==> src/rtl/hex_display_pkg.sv <==
// Shared constants for the hex display driver: mode encodings, blank segment
// pattern and the divider counter width helper.
package hex_display_pkg;

    localparam logic [1:0] MODE_HOLD = 2'b00;
    localparam logic [1:0] MODE_UP   = 2'b01;
    localparam logic [1:0] MODE_DOWN = 2'b10;

    localparam logic [6:0] SEG_BLANK = 7'h7F;

    // Bits needed to hold the terminal count itself (never narrower than 1).
    function automatic int div_width(input int term);
        int w;
        w = $clog2(term + 1);
        return (w < 1) ? 1 : w;
    endfunction

endpackage

==> src/rtl/seven_segment_display.sv <==
// Hex nibble to active-low seven-segment pattern; HEX[0]=a ... HEX[6]=g.
module seven_segment_display (
    input  logic [3:0] X,
    output logic [6:0] HEX
);

    always_comb begin
        HEX = 7'h7F;
        case (X)
            4'h0: HEX = 7'h40;
            4'h1: HEX = 7'h79;
            4'h2: HEX = 7'h24;
            4'h3: HEX = 7'h30;
            4'h4: HEX = 7'h19;
            4'h5: HEX = 7'h12;
            4'h6: HEX = 7'h02;
            4'h7: HEX = 7'h78;
            4'h8: HEX = 7'h00;
            4'h9: HEX = 7'h10;
            4'hA: HEX = 7'h08;
            4'hB: HEX = 7'h03;
            4'hC: HEX = 7'h46;
            4'hD: HEX = 7'h21;
            4'hE: HEX = 7'h06;
            4'hF: HEX = 7'h0E;
            default: HEX = 7'h7F;
        endcase
    end

endmodule

==> src/rtl/tick_divider.sv <==
// Counts 0..DIV-1 and flags the terminal count; clr restarts the count.
module tick_divider
    import hex_display_pkg::*;
#(
    parameter int DIV = 2
) (
    input  logic CLOCK_50,
    input  logic RESET,
    input  logic clr,
    output logic tick
);

    localparam int             W    = div_width(DIV - 1);
    localparam logic [W-1:0]   TERM = W'(DIV - 1);

    logic [W-1:0] r_cnt;

    assign tick = (r_cnt == TERM);

    always_ff @(posedge CLOCK_50) begin
        if (RESET || clr) begin
            r_cnt <= '0;
        end else if (tick) begin
            r_cnt <= '0;
        end else begin
            r_cnt <= r_cnt + 1'b1;
        end
    end

endmodule

==> src/rtl/hex_display_driver.sv <==
// Multi-digit hex value register with load/hold/up/down counting, driving
// active-low seven-segment displays with leading-zero blanking and blinking.
module hex_display_driver
    import hex_display_pkg::*;
#(
    parameter int DIGITS   = 4,
    parameter int CLK_HZ   = 50_000_000,
    parameter int COUNT_HZ = 1,
    parameter int BLINK_HZ = 2
) (
    input  logic                  CLOCK_50,
    input  logic                  RESET,
    input  logic                  LOAD,
    input  logic [4*DIGITS-1:0]   VALUE,
    input  logic [1:0]            MODE,
    input  logic                  BLANK_LZ,
    input  logic                  BLINK_EN,
    output logic [7*DIGITS-1:0]   HEX,
    output logic [4*DIGITS-1:0]   LEDR,
    output logic                  TICK,
    output logic                  WRAP
);

    localparam int               VW    = 4 * DIGITS;
    localparam logic [VW-1:0]    ALL_F = '1;

    logic [VW-1:0]         r_val;
    logic                  r_tick;
    logic                  r_wrap;
    logic                  r_phase;
    logic [7*DIGITS-1:0]   r_hex;

    logic                  w_step;
    logic                  w_blink_tick;
    logic [7*DIGITS-1:0]   w_hex_next;
    logic [DIGITS:0]       w_zero_above;

    // LOAD restarts the step period so the next step is a full period later.
    tick_divider #(.DIV(CLK_HZ / COUNT_HZ)) u_count_div (
        .CLOCK_50 (CLOCK_50),
        .RESET    (RESET),
        .clr      (LOAD),
        .tick     (w_step)
    );

    tick_divider #(.DIV(CLK_HZ / (2 * BLINK_HZ))) u_blink_div (
        .CLOCK_50 (CLOCK_50),
        .RESET    (RESET),
        .clr      (1'b0),
        .tick     (w_blink_tick)
    );

    always_ff @(posedge CLOCK_50) begin
        if (RESET) begin
            r_val  <= '0;
            r_tick <= 1'b0;
            r_wrap <= 1'b0;
        end else begin
            r_tick <= 1'b0;
            r_wrap <= 1'b0;
            if (LOAD) begin
                r_val <= VALUE;
            end else if (w_step) begin
                case (MODE)
                    MODE_UP: begin
                        r_val  <= r_val + 1'b1;
                        r_tick <= 1'b1;
                        r_wrap <= (r_val == ALL_F);
                    end
                    MODE_DOWN: begin
                        r_val  <= r_val - 1'b1;
                        r_tick <= 1'b1;
                        r_wrap <= (r_val == '0);
                    end
                    default: ;
                endcase
            end
        end
    end

    always_ff @(posedge CLOCK_50) begin
        if (RESET) begin
            r_phase <= 1'b0;
        end else if (w_blink_tick) begin
            r_phase <= ~r_phase;
        end
    end

    // w_zero_above[i]: digit i and every digit above it are zero.
    assign w_zero_above[DIGITS] = 1'b1;

    generate
        for (genvar gi = 0; gi < DIGITS; gi++) begin : g_digit
            logic [6:0] w_seg;
            logic       w_lz;
            logic       w_blank;

            seven_segment_display u_dec (
                .X   (r_val[4*gi +: 4]),
                .HEX (w_seg)
            );

            assign w_zero_above[gi] = w_zero_above[gi+1] & (r_val[4*gi +: 4] == 4'h0);

            if (gi == 0) begin : g_lsd
                assign w_lz = 1'b0;
            end else begin : g_upper
                assign w_lz = BLANK_LZ & w_zero_above[gi];
            end

            assign w_blank                = (BLINK_EN & r_phase) | w_lz;
            assign w_hex_next[7*gi +: 7]  = w_blank ? SEG_BLANK : w_seg;
        end
    endgenerate

    always_ff @(posedge CLOCK_50) begin
        if (RESET) begin
            r_hex <= {DIGITS{SEG_BLANK}};
        end else begin
            r_hex <= w_hex_next;
        end
    end

    assign HEX  = r_hex;
    assign LEDR = r_val;
    assign TICK = r_tick;
    assign WRAP = r_wrap;

endmodule
==> config.mk <==
export PLATFORM = asap7
export DESIGN_NAME = hex_display_driver
export DESIGN_NICKNAME = d
export VERILOG_FILES = /design/src/rtl/hex_display_pkg.sv /design/src/rtl/seven_segment_display.sv /design/src/rtl/tick_divider.sv /design/src/rtl/hex_display_driver.sv
export SDC_FILE = /design/constraint.sdc
export NUM_CORES = 1
export LEC_CHECK = 0
export BUFFER_PORTS_ARGS = -buffer_cell BUFx4_ASAP7_75t_R
export CAP_MARGIN = 20
export CORE_UTILIZATION = 34
export CORNER = BC
export CTS_CLUSTER_DIAMETER = 50
export DETAILED_ROUTE_END_ITERATION = 8
export PLACE_DENSITY = 0.57
export REMOVE_ABC_BUFFERS = 1
export SYNTH_ARGS = -nofsm -noshare
export SYNTH_HDL_FRONTEND = slang
export SYNTH_HIERARCHICAL = 1
export SYNTH_MINIMUM_KEEP_SIZE = 0
export SYNTH_SLANG_ARGS = --single-unit
export TNS_END_PERCENT = 50
==> constraint.sdc <==
# times in ps, capacitances in fF
create_clock -name CLOCK_50 -period 615 [get_ports CLOCK_50]
set_clock_uncertainty 10 [all_clocks]
set_input_delay 92.25 -clock CLOCK_50 [delete_from_list [all_inputs] [get_ports CLOCK_50]]
set_output_delay 92.25 -clock CLOCK_50 [all_outputs]
set_load 0.5 [all_outputs]
==> flow_summary.ini, run 1 <==
[global_routing]
grt_pass1_wl_mm = 2.788
grt_pass1_vias = 5610
grt_max_degree = 27
grt-ovfl-total = 0
grtUsageTotal_pct = 6.511

[final_layout]
seq_area_um2 = 28.29
multi_input_area_um2 = 50.72
layout_commonest_cell = DFFHQNx1
diodes = 0
layout_common_cells = DFFHQNx1, BUFx4, INVx1
fillers = 1248
syn_to_final_growth_pct = 9.013
drive_above_1_share_pct = 37.24
nNetsFinal = 752

[pwr]
peakVddDrop_mv = 1.553
power.leakage_nw = 64.23
powerDensity_nw_per_um2 = 5585
clock_power_share_pct = 32.2
power_frac_seq_pct = 47.3
switching_share_pct = 28.66
p_comb_share_pct = 20.5
p_sw_mw = 0.1544
intPower_mw = 0.3843

[critical_path]
critical_path_class = in -> reg
end_kind = flip-flop
startpoint = MODE[0]
cp_max_fo = 20
reg2reg_setup_slack_ps = 326
timing.rr.end = LEDR[12]$_SDFFE_PP0P_
crit_end = LEDR[12]$_SDFFE_PP0P_
critPathLaunchType = primary input
cp.required_ps = 648
arrival_ps = 365
worst_r2r_path_depth = 8
timing.rr.start = LEDR[0]$_SDFFE_PP0P_

[yosys]
synthCells = 694
ys_ff_latch = 97
synth_top_area_share_pct = 31.97
netlist_area_um2 = 88.49
synth_area_leader_cell = DFFHQNx1
seq_area_frac_synth_pct = 31.97
synth.area.top_cells = DFFHQNx1, AND3x1, OAI21x1
synthDistinctLibCells = 54
ys_warn_count = 38
synth_area_per_cell_um2 = 0.1275
synthArstFlopShare_pct = 0
synthFlopType = DFFHQNx1

[sta]
hold_viol = 0
max-slew-margin-rel_pct = 61.57
drv_slew = 0
fmax_ghz = 3.009
tns_ps = 0
period_minus_slack_ps = 332.3
fin_crit_sh_pct = 54.04
finalSetupViolations = 0
rsz0062_at_grt = no
fin_ws_ps = 282.7
tightest_slew_ps = 123.0

[clocking]
htree_levels = 3
path_clk_slew_ps = 23
clock_sinks = 97
ctsResizeCount = 0
numCtsBuffers = 9
cts_tree = built
postCtsSetupBuffers = 0
cts_root_buf = BUFx4
cts-hold-fix-buffers = 0
insertion_delay_ps = 52
cts_buffer_depth = 2

[floorplanning]
core_um2 = 256.3
ios = 69
dieArea_um2 = 328.8
die_width_um = 18.13
rows = 59
start_util_pct = 34.52
die_h_um = 18.13

[placed_design]
place_ws_ps = 228.6
dpl.hpwl_mm = 1.247
io_buffers = 68
globalplace.congestion = 0.5834

[drt]
drc = 0
viasPerCell = 7.187
postRouteAntennaNets = 0
num_vias = 6116
wl_per_cell_um = 2.052
drt_first_pass_iters = 4
wl_mm = 1.746
dr.first_iter.drc_count = 149

[min_path]
hold_class = reg -> reg

[run_status]
outcome = completed

[job]
cap_violations = 0
-- worst min path at each step --
stage	from	endpoint	slack, ps	depth (start not counted)
global route	u_count_div/r_cnt[4]$_SDFF_PP0_	u_count_div/r_cnt[4]$_SDFF_PP0_	38	2
detailed placement	u_count_div/r_cnt[4]$_SDFF_PP0_	u_count_div/r_cnt[4]$_SDFF_PP0_	35	2
finish	u_count_div/r_cnt[23]$_SDFF_PP0_	u_count_div/r_cnt[23]$_SDFF_PP0_	36	2
floorplan	u_count_div/r_cnt[4]$_SDFF_PP0_	u_count_div/r_cnt[4]$_SDFF_PP0_	34	2
global placement	u_count_div/r_cnt[4]$_SDFF_PP0_	u_count_div/r_cnt[4]$_SDFF_PP0_	35	2
CTS	u_count_div/r_cnt[4]$_SDFF_PP0_	u_count_div/r_cnt[4]$_SDFF_PP0_	36	2
-- synthesized netlist by cell type (3+ instances only) --
master	number
XOR2x2	8
OR3x2	7
BUFx2	13
OA211x2	22
INVx8	3
INVx5	3
AND2x4	5
OR4x1	18
NOR3x1	3
INVx1	57
AO21x1	35
AND2x2	36
OR5x1	9
XNOR2x2	17
AND3x1	49
OAI21x1	28
MAJx2	4
AND4x2	7
BUFx3	9
AO21x2	5
AO221x1	5
AO211x2	3
OA21x2	4
OR2x2	33
INVx2	13
NAND2x1	31
DFFHQNx1	97
NOR2x1	17
XNOR2x1	8
AND4x1	16
AO32x1	12
AO22x1	20
AND5x1	5
OR4x2	3
AOI21x1	8
BUFx6f	21
OR3x1	37
-- power groups by stage --
stage                     sequential (mW)  clock (mW)  combinational, mW
after floorplan                     0.263           0             0.0793
after global placement              0.264           0              0.111
final                               0.255       0.173              0.111
after global routing                0.255       0.182              0.116
after CTS                           0.255       0.176              0.111
after detailed placement            0.264           0              0.111
-- through the flow --
stage / std cells / power [mW] / hold slack (ps) / util [%] / instance area, µm²
after floorplan: 649 / 0.3422 / 33.77 / - / 83.31
after global placement: 835 / 0.3755 / 35.46 / 36.55 / 93.69
after detailed placement: 835 / 0.3749 / 35.09 / 36.55 / 93.69
after CTS: 851 / 0.5414 / 36.35 / 37.63 / 96.46
after global routing: 851 / 0.5539 / 37.53 / 37.63 / 96.46
final: 851 / 0.5387 / 36.25 / 37.63 / 96.46
-- layer usage --
| metal | vias up | routed length (µm) | global-route usage (%) |
|---|---|---|---|
| M1 | 2487 | - | - |
| M2 | 3290 | 774 | 16.60 |
| M3 | 296 | 780 | 11.67 |
| M4 | 43 | 146 | 2.352 |
| M5 | 0 | 44 | 1.439 |
| M6 | 0 | 0 | 0 |
| M7 | - | 0 | 0 |
-- critical path: stages --
cell     delay (ps)
BUFx4            22
INVx3            21
NAND2x2          23
INVx3            34
FAx1             44
INVx1            13
OA211x2          20
OA222x2          28
AO32x1           24
XNOR2x1          17
AO21x2           16
-- registers in the layout, summed over array words and instances (netlist names) --
register	flops
WRAP	1
TICK	1
u_count_div/r_cnt	26
HEX	28
r_phase	1
u_blink_div/r_cnt	24
LEDR	16
-- logic make-up (layout without fill, tap and decap cells) --
logic type      count (synthesis)  in the layout  share of synthesized area, %
buf+inv                       124            163                         10.66
compound gates                147            147                         19.25
simple gates                  287            287                         31.14
other cells                     1              1                       0.04943
fa+ha+maj                       5              5                        0.8239
flops                          97             97                         31.97
xor+xnor                       33             33                         6.113
-- cell type report --
| type | instances | share of cell area (%) |
|---|---|---|
| well taps | 118 | 3.567 |
| clock buffers | 11 | 1.648 |
| flip-flops and latches | 97 | 29.32 |
| inverters | 79 | 4.414 |
| clock inverters | 5 | 1.224 |
| tie cells | 1 | 0.04534 |
| repair buffers | 68 | 7.195 |
| multi-input cells | 472 | 52.58 |
Power figures use the tool's default switching activity.
==> inputs of run 2 (changes only) <==
--- a/config.mk
+++ b/config.mk
@@ -11,7 +11,7 @@
 export CORNER = BC
 export CTS_CLUSTER_DIAMETER = 50
 export DETAILED_ROUTE_END_ITERATION = 8
-export PLACE_DENSITY = 0.57
+export PLACE_DENSITY = 0.59
 export REMOVE_ABC_BUFFERS = 1
 export SYNTH_ARGS = -nofsm -noshare
 export SYNTH_HDL_FRONTEND = slang
==> constraint.sdc (replaced) <==
# times in ps, capacitances in fF
create_clock -name CLOCK_50 -period 270 [get_ports CLOCK_50]
set_clock_uncertainty 10 [all_clocks]
set_input_delay 40.5 -clock CLOCK_50 [delete_from_list [all_inputs] [get_ports CLOCK_50]]
set_output_delay 40.5 -clock CLOCK_50 [all_outputs]
set_load 0.5 [all_outputs]
==> run 2 against run 1 <==
Against the previous run: total power is 120% higher; sequential share of layout area is 0.42 points lower; worst hold slack worse by 32 ps; flip-flop and latch count stayed put; register-to-register slack worse by 310 ps; die area stayed put; clock power is 89% higher; first-iteration DRC count is 28% higher; final area is 1.4% higher; sequential power is 130% higher; critical path type is now reg -> reg; critical endpoint is now LEDR[14]$_SDFFE_PP0P_; highest routed layer unchanged.
==> flow_summary.ini, run 2 (synthesized netlist as in run 1, its figures left out) <==
[sta]
tightest_slew_ps = 94.17
fin_ws_ps = 17.26
tns_ps = 0
max-slew-margin-rel_pct = 70.57
rsz0062_at_grt = no
period_minus_slack_ps = 252.7
fin_crit_sh_pct = 93.61
finalSetupViolations = 0
hold_viol = 0
drv_slew = 0
fmax_ghz = 3.957

[floorplanning]
dieArea_um2 = 328.8
die_h_um = 18.13
ios = 69
start_util_pct = 34.52
core_um2 = 256.3
die_width_um = 18.13
rows = 59

[job]
cap_violations = 0

[global_routing]
grt_pass1_wl_mm = 2.781
grt-ovfl-total = 0
grt_pass1_vias = 5753
grt_max_degree = 22
grtUsageTotal_pct = 6.508

[final_layout]
finalNonFillerCells = 877
layout_commonest_cell = DFFHQNx1
largest_reg_flops = 28
syn_to_final_growth_pct = 10.58
fillers = 1236
layout_common_cells = DFFHQNx1, BUFx4, INVx1
diodes = 0
finalInstanceArea_um2 = 97.85
nNetsFinal = 778
drive_above_1_share_pct = 39.39

[pwr]
power_frac_seq_pct = 49.5
clock_power_share_pct = 28.0
p_sw_mw = 0.3431
intPower_mw = 0.8231
peakVddDrop_mv = 3.706
p_comb_share_pct = 22.4
switching_share_pct = 29.42
finalPower_mw = 1.166
power.leakage_nw = 66.36
powerDensity_nw_per_um2 = 11920

[critical_path]
end_kind = flip-flop
cp_slowest_cell = DFFHQNx1
critPathLaunchType = flip-flop
critical-path-top-delay-family = simple AND/OR/NAND/NOR gates
max_stage_delay_ps = 50
cp_max_fo = 8
crit_path_cell_trace = AND4x1, AND5x1, AND4x2, NAND2x1, OR3x2, INVx2, AND4x1, AO221x1
cp_common_cell = AND4x1
timing.rr.end = LEDR[14]$_SDFFE_PP0P_
crit_end = LEDR[14]$_SDFFE_PP0P_
worst_r2r_path_depth = 8
reg2reg_setup_slack_ps = 17
cp_num_cells = 8
arrival_ps = 288
critical_path_class = reg -> reg
startpoint = u_count_div/r_cnt[9]$_SDFF_PP0_
timing.rr.start = u_count_div/r_cnt[9]$_SDFF_PP0_
cp.buffers_inverters = 1
cp.required_ps = 305

[clocking]
htree_levels = 3
clock_sinks = 97
ctsResizeCount = 0
insertion_delay_ps = 51
cts_buffer_depth = 2
cts_tree = built
cts-hold-fix-buffers = 0
path_clk_slew_ps = 24
postCtsSetupBuffers = 0
cts_root_buf = BUFx4
numCtsBuffers = 9

[drt]
dr.first_iter.drc_count = 191
postRouteAntennaNets = 0
wl_mm = 1.723
wl_per_cell_um = 1.965
num_vias = 6240
drc = 0
drt_first_pass_iters = 4
viasPerCell = 7.115

[run_status]
outcome = completed

[placed_design]
dp_cells = 861
place_ws_ps = 12.84
io_buffers = 68
globalplace.congestion = 0.5604
dpl.hpwl_mm = 1.273
dpl-instance-area_um2 = 95.97

[min_path]
hold_class = in -> reg
[run 2: routing by layer]
metal / vias to the layer above / GRT usage [%] / routed length, µm
M1: 2537 / - / -
M2: 3347 / 15.38 / 718
M3: 290 / 12.70 / 838
M4: 66 / 1.596 / 106
M5: 0 / 2.171 / 59
M6: 0 / 0 / 0
M7: - / 0 / 0
[run 2: power by group through the flow]
stage / Combinational (mW) / Clock (mW) / Sequential, mW
after floorplan: 0.181 / 0 / 0.599
after detailed placement: 0.263 / 0 / 0.599
after CTS: 0.264 / 0.335 / 0.577
after global placement: 0.264 / 0 / 0.599
final: 0.262 / 0.327 / 0.577
after global routing: 0.275 / 0.350 / 0.579
[run 2: worst min-delay path by stage]
| stage | start | end | slack (ps) | cells past startpoint |
|---|---|---|---|---|
| after floorplan | u_count_div/r_cnt[4]$_SDFF_PP0_ | u_count_div/r_cnt[4]$_SDFF_PP0_ | 34 | 2 |
| after global routing | VALUE[4] | LEDR[4]$_SDFFE_PP0P_ | 0.6 | 2 |
| after global placement | u_count_div/r_cnt[4]$_SDFF_PP0_ | u_count_div/r_cnt[4]$_SDFF_PP0_ | 35 | 2 |
| after CTS | VALUE[4] | LEDR[4]$_SDFFE_PP0P_ | 1 | 2 |
| after detailed placement | u_count_div/r_cnt[23]$_SDFF_PP0_ | u_count_div/r_cnt[23]$_SDFF_PP0_ | 36 | 2 |
| final | VALUE[4] | LEDR[4]$_SDFFE_PP0P_ | 4 | 2 |
[run 2: layout make-up]
| cell class | count | area, µm² | area share (%) |
|---|---|---|---|
| tie cells | 1 | 0.04374 | 0.04470 |
| well taps | 118 | 3.441 | 3.517 |
| clock inverters | 5 | 0.7290 | 0.7450 |
| clock buffers | 11 | 1.152 | 1.177 |
| repair buffers | 94 | 9.215 | 9.417 |
| flip-flops and latches | 97 | 28.29 | 28.91 |
| multi-input cells | 472 | 50.72 | 51.84 |
| inverters | 79 | 4.257 | 4.351 |
[run 2: metrics by stage]
| step | util [%] | hold WS, ps |
|---|---|---|
| after floorplan | - | 33.77 |
| after global placement | 37.44 | 35.45 |
| after detailed placement | 37.44 | 35.98 |
| after CTS | 38.17 | 1.272 |
| after global routing | 38.17 | 0.6473 |
| final | 38.17 | 3.981 |
[run 2: worst reg2reg max path: cells and delay by family, from the launching register on]
kind	cells	stage delay (ps)
AO/OA/AOI/OAI	1	15
flip-flops	1	50
AND/OR/NAND/NOR	6	154
buffers and inverters	1	19
==> inputs of run 3 (changes only) <==
--- a/config.mk
+++ b/config.mk
@@ -5,13 +5,14 @@
 export SDC_FILE = /design/constraint.sdc
 export NUM_CORES = 1
 export LEC_CHECK = 0
+export ABC_AREA = 1
 export BUFFER_PORTS_ARGS = -buffer_cell BUFx4_ASAP7_75t_R
 export CAP_MARGIN = 20
 export CORE_UTILIZATION = 34
 export CORNER = BC
 export CTS_CLUSTER_DIAMETER = 50
 export DETAILED_ROUTE_END_ITERATION = 8
-export PLACE_DENSITY = 0.59
+export PLACE_DENSITY = 0.58
 export REMOVE_ABC_BUFFERS = 1
 export SYNTH_ARGS = -nofsm -noshare
 export SYNTH_HDL_FRONTEND = slang
==> run 3 against run 2 <==
Against the previous run: sequential power up 0.9%; flip-flop and latch count unchanged; final area up 20%; area after synthesis up 20%; combinational power up 19%; setup slack better by 4.2 ps; die area up 18%; critical endpoint is now LEDR[11]$_SDFFE_PP0P_.
==> flow_summary.ini, run 3 <==
[critical_path]
worst_r2r_path_depth = 11
crit_path_cell_trace = NOR2x1, NAND2x1, INVx1, NAND3x1, NOR2x1, AO21x1, INVx1, BUFx3, AOI22x1, AOI21x1, BUFx2
cp_slowest_cell = DFFHQNx1
max_stage_delay_ps = 50
timing.rr.end = LEDR[11]$_SDFFE_PP0P_
cp.required_ps = 306
arrival_ps = 284
cp_max_fo = 9
cp.buffers_inverters = 4
critical-path-top-delay-family = buffers and inverters
timing.rr.start = u_count_div/r_cnt[15]$_SDFF_PP0_
end_kind = flip-flop
reg2reg_setup_slack_ps = 21
cp_num_cells = 11
critPathLaunchType = flip-flop
critical_path_class = reg -> reg

[clocking]
cts_buffer_depth = 2
cts_tree = built
path_clk_slew_ps = 25
numCtsBuffers = 9
clock_sinks = 97
cts_root_buf = BUFx4
insertion_delay_ps = 53
htree_levels = 3
ctsResizeCount = 0

[sta]
drv_slew = 0
hold_ws_ps = 5.445
period_minus_slack_ps = 248.6
fmax_ghz = 4.023
rsz0062_at_grt = no
tns_ps = 0
fin_crit_sh_pct = 92.07
tightest_slew_ps = 73.91
hold_viol = 0
max-slew-margin-rel_pct = 76.90
finalSetupViolations = 0

[min_path]
min_from = VALUE[1]
hold_class = in -> reg
whs_path_depth = 4
hold_end = LEDR[1]$_SDFFE_PP0P_

[global_routing]
grt_pass1_wl_mm = 2.980
grt-ovfl-total = 0
grt_pass1_vias = 6182
grtUsageTotal_pct = 5.966
grt_max_degree = 27

[final_layout]
fillers = 1540
syn_to_final_growth_pct = 10.74
seq_area_um2 = 28.29
layout_common_cells = NOR2x1, NAND2x1, INVx1
largest_reg_flops = 28
multi_input_area_um2 = 66.59
drive_above_1_share_pct = 31.70
layout_commonest_cell = NOR2x1
diodes = 0
nNetsFinal = 981

[drt]
wl_mm = 1.827
postRouteAntennaNets = 0
viasPerCell = 6.050
drc = 0
drt_first_pass_iters = 4
num_vias = 6607
wl_per_cell_um = 1.673
dr.first_iter.drc_count = 52

[placed_design]
io_buffers = 68
globalplace.congestion = 0.5636
dpl.hpwl_mm = 1.470

[yosys]
synthArstFlopShare_pct = 0
synthSimpleGateAreaFrac_pct = 37.58
synth_area_leader_cell = DFFHQNx1
netlist_area_um2 = 106.4
yosysMostFrequentCell = NOR2x1
synth_top_area_share_pct = 26.57
synth_comb_area_leader = simple AND/OR/NAND/NOR gates
synth-xor-area-share_pct = 8.081
synth_area_per_cell_um2 = 0.1224
synthDistinctLibCells = 45
synth_commonest_cells = NOR2x1, NAND2x1, INVx1
synthCells = 870
ys_warn_count = 38
seq_area_frac_synth_pct = 26.57
synthAdderAreaFrac_pct = 0.1918
synth.area.top_cells = DFFHQNx1, NOR2x1, NAND2x1
synthFlopType = DFFHQNx1
ys_ff_latch = 97
synth_compound_area_share_pct = 16.70

[job]
cap_violations = 0

[pwr]
peakVddDrop_mv = 3.061
powerDensity_nw_per_um2 = 10690
power.leakage_nw = 73.91

[floorplanning]
ios = 69
dieArea_um2 = 387.9
core_um2 = 309.9
die_h_um = 19.69
rows = 65
start_util_pct = 34.35
die_width_um = 19.69

[run_status]
outcome = completed
run 3: changes by cell type after synthesis, moves of 20 or more:
cell     delta
NOR2x2     +31
INVx1      +60
OAI21x1    +21
XOR2x2     +20
AOI21x1    +30
OA211x2    -22
OR3x1      -36
NAND2x2    +21
AND3x1     -46
OR2x2      -23
NOR2x1    +111
NAND2x1    +96
run 3: worst max path at each step:
stage	startpoint	end
3_5_place_dp	MODE[0]	LEDR[14]$_SDFFE_PP0P_
3_3_place_gp	MODE[0]	LEDR[14]$_SDFFE_PP0P_
6_report	u_count_div/r_cnt[15]$_SDFF_PP0_	LEDR[11]$_SDFFE_PP0P_
2_1_floorplan	MODE[0]	LEDR[14]$_SDFFE_PP0P_
4_1_cts	u_count_div/r_cnt[15]$_SDFF_PP0_	LEDR[15]$_SDFFE_PP0P_
5_1_grt	u_count_div/r_cnt[15]$_SDFF_PP0_	LEDR[15]$_SDFFE_PP0P_
run 3: logic make-up (layout without fill, tap and decap cells):
| logic type | after synthesis | in the layout |
|---|---|---|
| and+or+nand+nor | 393 | 393 |
| adders and majority gates | 1 | 1 |
| AOI/OAI and AO/OA | 159 | 159 |
| other | 1 | 1 |
| DFF | 97 | 97 |
| buffers and inverters | 166 | 258 |
| xor gates and xnor gates | 53 | 53 |
run 3: metrics by stage:
| stage | area (µm²) | total power, mW | worst slack, ps | utilization, % | cells |
|---|---|---|---|---|---|
| global route | 117.9 | 1.303 | 6.761 | 38.04 | 1092 |
| CTS | 117.9 | 1.274 | 21.19 | 38.04 | 1092 |
| global placement | 115.2 | 0.9176 | 18.85 | 37.16 | 1069 |
| finish | 117.9 | 1.261 | 21.41 | 38.04 | 1092 |
| detailed placement | 115.2 | 0.9170 | 16.30 | 37.16 | 1069 |
| floorplan | 102.0 | 0.8245 | 9.584 | - | 844 |
run 3: where the power goes:
part / internal (mW) / switching [mW]
registers: 0.569 / 0.0137
logic: 0.146 / 0.167
clock network: 0.162 / 0.203
total: 0.876 / 0.384
run 3: final cells by class:
cell class | instances | share of cell area (%)
tap | 130 | 3.216
inverter | 140 | 5.974
clock buffer | 13 | 1.410
timing repair buffer | 102 | 8.423
sequential | 97 | 24.00
clock inverter | 3 | 0.4576
tie | 1 | 0.03711
multi-input combinational | 606 | 56.49
run 3: metal layers:
metal | track usage [%] | routed length, µm | share of wire, %
M6 | 0 | 0 | 0
M7 | 0 | 0 | 0
M5 | 1.363 | 48 | 2.6
M3 | 11.40 | 858 | 47
M2 | 14.35 | 803 | 44
M4 | 1.962 | 117 | 6.4
run 3: timing repair:
| item | 4_1_cts | 5_1_grt |
|---|---|---|
| hold buffers | 7 | 0 |
| setup endpoints to repair | 0 | 0 |
| hold endpoints to repair | 7 | 0 |
| setup buffers | 0 | 0 |
run 3: worst min-delay path: stages:
cell,delay [ps]
BUFx4,16
NAND2x1,7
OA21x2,13
AOI21x1,6
